File: src/rtl/i2c_master_seq_if.sv
// ---------------------------------------------------------------------------
// i2c_master_seq_if
//   Command/response handshake bundle between a host and i2c_master_seq.
//   Signal names are from the sequencer's point of view (i_ = into the
//   sequencer, o_ = out of it).
//
//   Command:  i_cmd_valid / o_cmd_ready, i_cmd[1:0] (0 START, 1 STOP,
//             2 WRITE, 3 READ), i_cmd_data[7:0], i_cmd_ack (0 = ACK on READ)
//   Response: o_rsp_valid / i_rsp_ready, o_rsp_data[7:0], o_rsp_nack,
//             o_rsp_err
//
//   Modports: master - used by the sequencer
//             slave  - used by the host driving commands
// ---------------------------------------------------------------------------
interface i2c_master_seq_if;
    logic       i_cmd_valid;
    logic       o_cmd_ready;
    logic [1:0] i_cmd;
    logic [7:0] i_cmd_data;
    logic       i_cmd_ack;
    logic       o_rsp_valid;
    logic       i_rsp_ready;
    logic [7:0] o_rsp_data;
    logic       o_rsp_nack;
    logic       o_rsp_err;

    modport master (
        input  i_cmd_valid, i_cmd, i_cmd_data, i_cmd_ack, i_rsp_ready,
        output o_cmd_ready, o_rsp_valid, o_rsp_data, o_rsp_nack, o_rsp_err
    );

    modport slave (
        output i_cmd_valid, i_cmd, i_cmd_data, i_cmd_ack, i_rsp_ready,
        input  o_cmd_ready, o_rsp_valid, o_rsp_data, o_rsp_nack, o_rsp_err
    );
endinterface

File: src/rtl/i2c_master_seq.sv
// ---------------------------------------------------------------------------
// i2c_master_seq
//   Sequences I2C bus primitives by handing each command to one of four
//   generators (0 START, 1 STOP, 2 WRITE, 3 READ), waiting for it to finish,
//   and returning a single response per command. The selected generator's
//   SDA/SCL drive is muxed onto the bus while it owns the transaction.
//
//   Ports:
//     i_clk, i_rst_n           clock, asynchronous active-low reset
//     host (master modport)    command / response handshake
//     o_gen_enable, o_gen_req  per-generator enable and start request
//     i_gen_ready, i_gen_done  per-generator request accept / completion
//     i_gen_sda, i_gen_scl     per-generator bus drive levels
//     o_wr_data, i_wr_nack     WRITE byte out, slave NACK back
//     o_rd_ack, i_rd_data      READ master ACK level out, byte back
//     o_sda_drive, o_scl_drive muxed bus drive (held when no owner)
//     o_busy                   high between a completed START and STOP
//
//   Optional feature: define I2C_SEQ_TIMEOUT_EN to add a watchdog that
//   aborts a transaction after TIMEOUT_CYCLES cycles in ISSUE/WAIT_DONE.
// ---------------------------------------------------------------------------
module i2c_master_seq #(
    parameter int NUM_GEN        = 4,
    parameter int TIMEOUT_CYCLES = 65535
) (
    input  logic               i_clk,
    input  logic               i_rst_n,
    i2c_master_seq_if.master   host,
    output logic [NUM_GEN-1:0] o_gen_enable,
    output logic [NUM_GEN-1:0] o_gen_req,
    input  logic [NUM_GEN-1:0] i_gen_ready,
    input  logic [NUM_GEN-1:0] i_gen_done,
    input  logic [NUM_GEN-1:0] i_gen_sda,
    input  logic [NUM_GEN-1:0] i_gen_scl,
    output logic [7:0]         o_wr_data,
    input  logic               i_wr_nack,
    output logic               o_rd_ack,
    input  logic [7:0]         i_rd_data,
    output logic               o_sda_drive,
    output logic               o_scl_drive,
    output logic               o_busy
);

    typedef enum logic [1:0] {IDLE, ISSUE, WAIT_DONE, RESP} state_t;

    localparam logic [1:0] OP_START = 2'd0;
    localparam logic [1:0] OP_STOP  = 2'd1;
    localparam logic [1:0] OP_WRITE = 2'd2;
    localparam logic [1:0] OP_READ  = 2'd3;
    localparam logic [NUM_GEN-1:0] GEN_ONE = {{(NUM_GEN-1){1'b0}}, 1'b1};

    state_t      state_q, state_d;
    logic        ready_q;
    logic [1:0]  owner_q;
    logic [7:0]  data_q;
    logic        ack_q;
    logic        busy_q;
    logic [7:0]  rsp_data_q;
    logic        rsp_nack_q;
    logic        rsp_err_q;
    logic        sda_q, scl_q;

    logic               accept, legal, active, tmo_hit;
    logic [NUM_GEN-1:0] owner_oh;

    assign accept   = (state_q == IDLE) && ready_q && host.i_cmd_valid;
    assign legal    = (host.i_cmd == OP_START) ? !busy_q : busy_q;
    assign active   = (state_q == ISSUE) || (state_q == WAIT_DONE);
    assign owner_oh = GEN_ONE << owner_q;

`ifdef I2C_SEQ_TIMEOUT_EN
    localparam logic [16:0] TMO_LAST = 17'(TIMEOUT_CYCLES - 1);
    logic [16:0] tmo_cnt_q;

    // Cleared at accept, so the count starts at 0 on the first ISSUE cycle.
    always_ff @(posedge i_clk or negedge i_rst_n) begin
        if (!i_rst_n) begin
            tmo_cnt_q <= '0;
        end else if (accept) begin
            tmo_cnt_q <= '0;
        end else if (active) begin
            tmo_cnt_q <= tmo_cnt_q + 17'd1;
        end
    end

    assign tmo_hit = active && (tmo_cnt_q == TMO_LAST);
`else
    assign tmo_hit = 1'b0;
`endif

    always_comb begin
        state_d      = state_q;
        o_gen_enable = '0;
        o_gen_req    = '0;
        case (state_q)
            IDLE: begin
                if (accept) state_d = legal ? ISSUE : RESP;
            end
            ISSUE: begin
                o_gen_enable = owner_oh;
                o_gen_req    = owner_oh;
                if (tmo_hit)                   state_d = RESP;
                else if (i_gen_ready[owner_q]) state_d = WAIT_DONE;
            end
            WAIT_DONE: begin
                o_gen_enable = owner_oh;
                if (tmo_hit || i_gen_done[owner_q]) state_d = RESP;
            end
            RESP: begin
                if (host.i_rsp_ready) state_d = IDLE;
            end
            default: state_d = IDLE;
        endcase
    end

    always_ff @(posedge i_clk or negedge i_rst_n) begin
        if (!i_rst_n) begin
            state_q    <= IDLE;
            ready_q    <= 1'b0;
            owner_q    <= 2'd0;
            data_q     <= 8'h00;
            ack_q      <= 1'b0;
            busy_q     <= 1'b0;
            rsp_data_q <= 8'h00;
            rsp_nack_q <= 1'b0;
            rsp_err_q  <= 1'b0;
            sda_q      <= 1'b1;
            scl_q      <= 1'b1;
        end else begin
            state_q <= state_d;
            // Registered so ready stays low through reset and rises one
            // cycle after release, and is never high in the RESP exit cycle.
            ready_q <= (state_d == IDLE);

            if (accept) begin
                owner_q <= host.i_cmd;
                data_q  <= host.i_cmd_data;
                ack_q   <= host.i_cmd_ack;
                if (!legal) begin
                    rsp_err_q  <= 1'b1;
                    rsp_nack_q <= 1'b0;
                    rsp_data_q <= 8'h00;
                end
            end

            // Remember the owner's drive so the bus holds it once released.
            if (active) begin
                sda_q <= i_gen_sda[owner_q];
                scl_q <= i_gen_scl[owner_q];
            end

            if (tmo_hit) begin
                rsp_err_q  <= 1'b1;
                rsp_nack_q <= 1'b0;
                rsp_data_q <= 8'h00;
                busy_q     <= 1'b0;
                sda_q      <= 1'b1;
                scl_q      <= 1'b1;
            end else if ((state_q == WAIT_DONE) && i_gen_done[owner_q]) begin
                rsp_err_q  <= 1'b0;
                rsp_nack_q <= (owner_q == OP_WRITE) ? i_wr_nack : 1'b0;
                rsp_data_q <= (owner_q == OP_READ) ? i_rd_data : 8'h00;
                if (owner_q == OP_START) busy_q <= 1'b1;
                if (owner_q == OP_STOP)  busy_q <= 1'b0;
            end
        end
    end

    assign host.o_cmd_ready = ready_q;
    assign host.o_rsp_valid = (state_q == RESP);
    assign host.o_rsp_data  = rsp_data_q;
    assign host.o_rsp_nack  = rsp_nack_q;
    assign host.o_rsp_err   = rsp_err_q;

    assign o_wr_data   = data_q;
    assign o_rd_ack    = ack_q;
    assign o_busy      = busy_q;
    assign o_sda_drive = active ? i_gen_sda[owner_q] : sda_q;
    assign o_scl_drive = active ? i_gen_scl[owner_q] : scl_q;

endmodule

File: src/flat_wrapper.sv
// flat-port wrapper written by rule: the top's interface ports become plain ports
module i2c_master_seq_flat 
#(
    parameter int NUM_GEN        = 4,
    parameter int TIMEOUT_CYCLES = 65535
)
  (i_clk, i_rst_n, o_gen_enable, o_gen_req, i_gen_ready, i_gen_done, i_gen_sda, i_gen_scl, o_wr_data, i_wr_nack, o_rd_ack, i_rd_data, o_sda_drive, o_scl_drive, o_busy, host_i_cmd_valid, host_i_cmd, host_i_cmd_data, host_i_cmd_ack, host_i_rsp_ready, host_o_cmd_ready, host_o_rsp_valid, host_o_rsp_data, host_o_rsp_nack, host_o_rsp_err);
  i2c_master_seq_if host_i ();
  input  logic i_clk;
  input  logic i_rst_n;
  output logic [NUM_GEN-1:0] o_gen_enable;
  output logic [NUM_GEN-1:0] o_gen_req;
  input  logic [NUM_GEN-1:0] i_gen_ready;
  input  logic [NUM_GEN-1:0] i_gen_done;
  input  logic [NUM_GEN-1:0] i_gen_sda;
  input  logic [NUM_GEN-1:0] i_gen_scl;
  output logic [7:0] o_wr_data;
  input  logic i_wr_nack;
  output logic o_rd_ack;
  input  logic [7:0] i_rd_data;
  output logic o_sda_drive;
  output logic o_scl_drive;
  output logic o_busy;
  input wire logic [$bits(host_i.i_cmd_valid)-1:0] host_i_cmd_valid;
  input wire logic [$bits(host_i.i_cmd)-1:0] host_i_cmd;
  input wire logic [$bits(host_i.i_cmd_data)-1:0] host_i_cmd_data;
  input wire logic [$bits(host_i.i_cmd_ack)-1:0] host_i_cmd_ack;
  input wire logic [$bits(host_i.i_rsp_ready)-1:0] host_i_rsp_ready;
  output wire logic [$bits(host_i.o_cmd_ready)-1:0] host_o_cmd_ready;
  output wire logic [$bits(host_i.o_rsp_valid)-1:0] host_o_rsp_valid;
  output wire logic [$bits(host_i.o_rsp_data)-1:0] host_o_rsp_data;
  output wire logic [$bits(host_i.o_rsp_nack)-1:0] host_o_rsp_nack;
  output wire logic [$bits(host_i.o_rsp_err)-1:0] host_o_rsp_err;
  assign host_i.i_cmd_valid = host_i_cmd_valid;
  assign host_i.i_cmd = host_i_cmd;
  assign host_i.i_cmd_data = host_i_cmd_data;
  assign host_i.i_cmd_ack = host_i_cmd_ack;
  assign host_i.i_rsp_ready = host_i_rsp_ready;
  assign host_o_cmd_ready = host_i.o_cmd_ready;
  assign host_o_rsp_valid = host_i.o_rsp_valid;
  assign host_o_rsp_data = host_i.o_rsp_data;
  assign host_o_rsp_nack = host_i.o_rsp_nack;
  assign host_o_rsp_err = host_i.o_rsp_err;
  i2c_master_seq #(.NUM_GEN(NUM_GEN), .TIMEOUT_CYCLES(TIMEOUT_CYCLES)) u_core (.i_clk(i_clk), .i_rst_n(i_rst_n), .host(host_i), .o_gen_enable(o_gen_enable), .o_gen_req(o_gen_req), .i_gen_ready(i_gen_ready), .i_gen_done(i_gen_done), .i_gen_sda(i_gen_sda), .i_gen_scl(i_gen_scl), .o_wr_data(o_wr_data), .i_wr_nack(i_wr_nack), .o_rd_ack(o_rd_ack), .i_rd_data(i_rd_data), .o_sda_drive(o_sda_drive), .o_scl_drive(o_scl_drive), .o_busy(o_busy));
endmodule
File: config.mk
export PLATFORM = asap7
export DESIGN_NAME = i2c_master_seq_flat
export DESIGN_NICKNAME = d
export VERILOG_FILES = /design/src/rtl/i2c_master_seq_if.sv /design/src/rtl/i2c_master_seq.sv /design/src/flat_wrapper.sv
export SDC_FILE = /design/constraint.sdc
export NUM_CORES = 1
export LEC_CHECK = 0
export BUFFER_PORTS_ARGS = -buffer_cell BUFx2_ASAP7_75t_R
export CORE_ASPECT_RATIO = 0.7
export CORE_UTILIZATION = 30
export CORNER = TC
export DETAILED_ROUTE_END_ITERATION = 10
export PLACE_DENSITY_LB_ADDON = 0.25
export SYNTH_ARGS = -nofsm -noshare
export SYNTH_HDL_FRONTEND = slang
export SYNTH_SLANG_ARGS = --single-unit
File: constraint.sdc
# times in ps, capacitances in fF
create_clock -name i_clk -period 320 [get_ports i_clk]
set_input_delay 32 -clock i_clk [delete_from_list [all_inputs] [get_ports i_clk]]
set_output_delay 32 -clock i_clk [all_outputs]
set_load 2 [all_outputs]
==> impl_metrics.py <==
metrics = {
    "drt": {
        "routed_wl_um": 495,
        "wl_m3_um": 193,
        "m2Wirelength_um": 209,
        "wl_per_cell_um": 1.55,
        "ant_nets": 0,
        "route.m4.wl_um": 56,
        "vias": 1834,
        "via_per_inst": 5.75,
        "drtPass1Iterations": 4,
        "drcViolationCount": 0,
        "drt_iter0_markers": 39,
    },
    "grt": {
        "grt_overflow": 0,
        "grt_pass1_wl_um": 781,
        "grt_start_max_net_pins": 28,
        "grt_use_total_pct": 5.62,
        "grt_pass1_vias": 1726,
    },
    "cells_and_area": {
        "post-route-util_pct": 44.8,
        "finalNetCount": 310,
        "drive_gt1_share_pct": 48.0,
        "layout_common_cells": "BUFx2, INVx1, DFFASRHQNx1, TIEHIx1, AND2x2",
        "area_growth_syn_to_layout_pct": 41.5,
        "final_common_cell": "BUFx2",
        "n_antenna_cell": 0,
    },
    "timing": {
        "finClkSkew_ps": 7.43,
        "final.setup.tns_ps": 0,
        "fin_crit_ps": 311,
        "worst_slack_ps": 9.28,
        "min_period_over_period_pct": 97.1,
        "slew_headroom_pct": 59.0,
        "drv_slew": 0,
        "worstMarginPinSlew_ps": 131,
        "hold_violations": 0,
        "setup_viol": 0,
        "fmax_ghz": 3.22,
    },
    "clocking": {
        "clk_pin_slew_ps": 48,
        "clockRootBuffer": "BUFx2",
        "clock_latency_ps": 53,
        "cts_made_buffers": 3,
        "cts_tree": "built",
        "h-tree-depth": 1,
        "cts_buffer_depth": 2,
        "cts_sinks": 27,
    },
    "floorplanning": {
        "dieHeight_um": 9.07,
        "core_um2": 67.8,
        "ioPinCount": 72,
        "rows": 25,
        "dieArea_um2": 110,
        "start_util_pct": 31.6,
        "fp.dieW_um": 12.1,
    },
    "worst_setup_path": {
        "r2r-start": "u_core.owner_q[0]",
        "start_kind": "register",
        "arrival_ps": 279,
        "worst_r2r_path_depth": 6,
        "rrSetupSlack_ps": 50,
        "crit_path_max_fanout": 14,
        "worst_r2r_endpoint": "u_core.host.o_rsp_data[3]",
        "worst-setup-path-type": "reg -> out",
        "worstPathRequired_ps": 288,
        "cp-end-kind": "output port",
    },
    "yosys": {
        "synth_warnings": 1,
        "synth_area_um2": 21.4,
        "synth_cells": 158,
        "yosysUniqueCellTypes": 27,
        "synth_area_per_cell_um2": 0.136,
        "yosysSeqAreaShare_pct": 47.7,
        "synth_seq_cells": 27,
    },
    "pwr": {
        "total_power_uw": 528,
        "peakVddDrop_mv": 4.34,
        "p_per_area_mw_per_mm2": 17400,
        "leakagePower_nw": 22.4,
    },
    "min_path": {
        "worstHoldPathType": "in -> reg",
        "whs_path_depth": 3,
        "worstHoldEndpoint": "u_core.state_q[1]",
        "hold_start": "host_i_rsp_ready",
    },
    "place": {
        "portBuffers": 71,
        "pre_cts_slack_ps": 49.7,
        "hpwl_um": 379,
        "gp_congestion": 0.525,
    },
    "run_status": {
        "status": "finished, final reports clean",
    },
    "run": {
        "drv_cap": 0,
    },
}
Yosys cell counts:
cell	instances	area share, %
OR4x2	1	0.54
XOR2x2	1	0.75
OA31x2	1	1.0
NAND2x1	7	2.9
AND2x2	15	6.1
OR3x1	3	1.2
BUFx3	1	0.41
NOR2x1	4	1.6
NAND3x1	1	0.75
BUFx2	5	1.7
AO32x1	8	4.4
BUFx6f	3	2.0
DFFASRHQNx1	27	48
AOI22x1	1	0.68
OAI21x1	4	2.2
OA211x2	6	3.3
XNOR2x2	1	0.75
INVx3	1	0.34
AO21x1	14	5.7
AND5x1	1	0.54
INVx1	30	6.1
AND3x1	11	4.5
OR2x2	3	1.2
INVx2	2	0.54
TIEHIx1	1	0.20
AND4x1	2	0.95
OA21x2	4	1.9
flip-flops by register name (all words and copies together) (netlist names):
register                 flops
u_core.host.o_cmd_ready      1
u_core.host.o_rsp_data       8
u_core.host.o_rsp_err        1
u_core.host.o_rsp_nack       1
u_core.o_busy                1
u_core.o_rd_ack              1
u_core.o_wr_data             8
u_core.owner_q               2
u_core.scl_q                 1
u_core.sda_q                 1
u_core.state_q               2
report_power, final:
part / switching [mW] / internal (mW)
Sequential: 0.0168 / 0.138
Combinational: 0.166 / 0.154
Clock: 0.0298 / 0.0228
final cells by class:
cell class	instances	area, um2
Sequential cell	27	10.2
Clock buffer	4	0.423
Timing Repair Buffer	90	6.77
Fill cell	380	37.5
Multi-Input combinational cell	88	8.78
Inverter	33	1.50
Tie cell	27	1.18
Tap cell	50	1.46
what timing repair did:
action / CTS / global route
endpoints found under the setup margin: 2 / 2
hold buffers: 9 / 0
hold endpoints to repair: 33 / 0
resized for setup: 1 / 2
setup buffers: 5 / 4
metrics by stage:
| stage | instances | area, um2 | hold WS (ps) |
|---|---|---|---|
| 3_3_place_gp | 297 | 28.4 | 55.6 |
| 5_1_grt | 319 | 30.3 | 2.38 |
| 6_report | 319 | 30.3 | 4.65 |
| 4_1_cts | 315 | 30.0 | 3.24 |
| 3_5_place_dp | 297 | 28.4 | 54.3 |
| 2_1_floorplan | 184 | 22.6 | 5.33 |
worst max path at each step:
stage / cells past startpoint / slack (ps) / from / endpoint
after detailed placement: 4 / 50 / u_core.owner_q[1] / u_core.host.o_rsp_data[3]
final: 6 / 9 / u_core.owner_q[0] / o_sda_drive
after global placement: 4 / 51 / u_core.owner_q[1] / u_core.host.o_rsp_data[5]
after CTS: 6 / 0.8 / u_core.owner_q[0] / o_scl_drive
after global routing: 6 / -0.3 / u_core.owner_q[0] / o_sda_drive
after floorplan: 5 / 73 / u_core.owner_q[0] / o_scl_drive
metal layers:
layer / vias up / global-route usage (%) / part of all wire [%]
M3: 121 / 9.42 / 39
M1: 711 / - / -
M2: 961 / 12.8 / 42
M4: 41 / 3.09 / 11
M5: 0 / 2.31 / 7.1
M6: 0 / 0 / 0
M7: - / 0 / 0
worst max-delay path: stages (launching register included):
cell and delay [ps]:
DFFASRHQNx1 78, BUFx6f 30, NAND2x1 10, OA211x2 35, OR3x1 33, OAI21x1 11, BUFx2 25
kinds of logic (layout without fill, tap and decap cells):
group           Yosys count  in the layout  synth area share (%)
simple gates             48             48                  20.3
other cells               1             27                 0.204
compound gates           38             38                  19.1
xor+xnor                  2              2                  1.50
flops                    27             27                  47.7
buf+inv                  42            127                  11.1
Power figures use the tool's default switching activity.
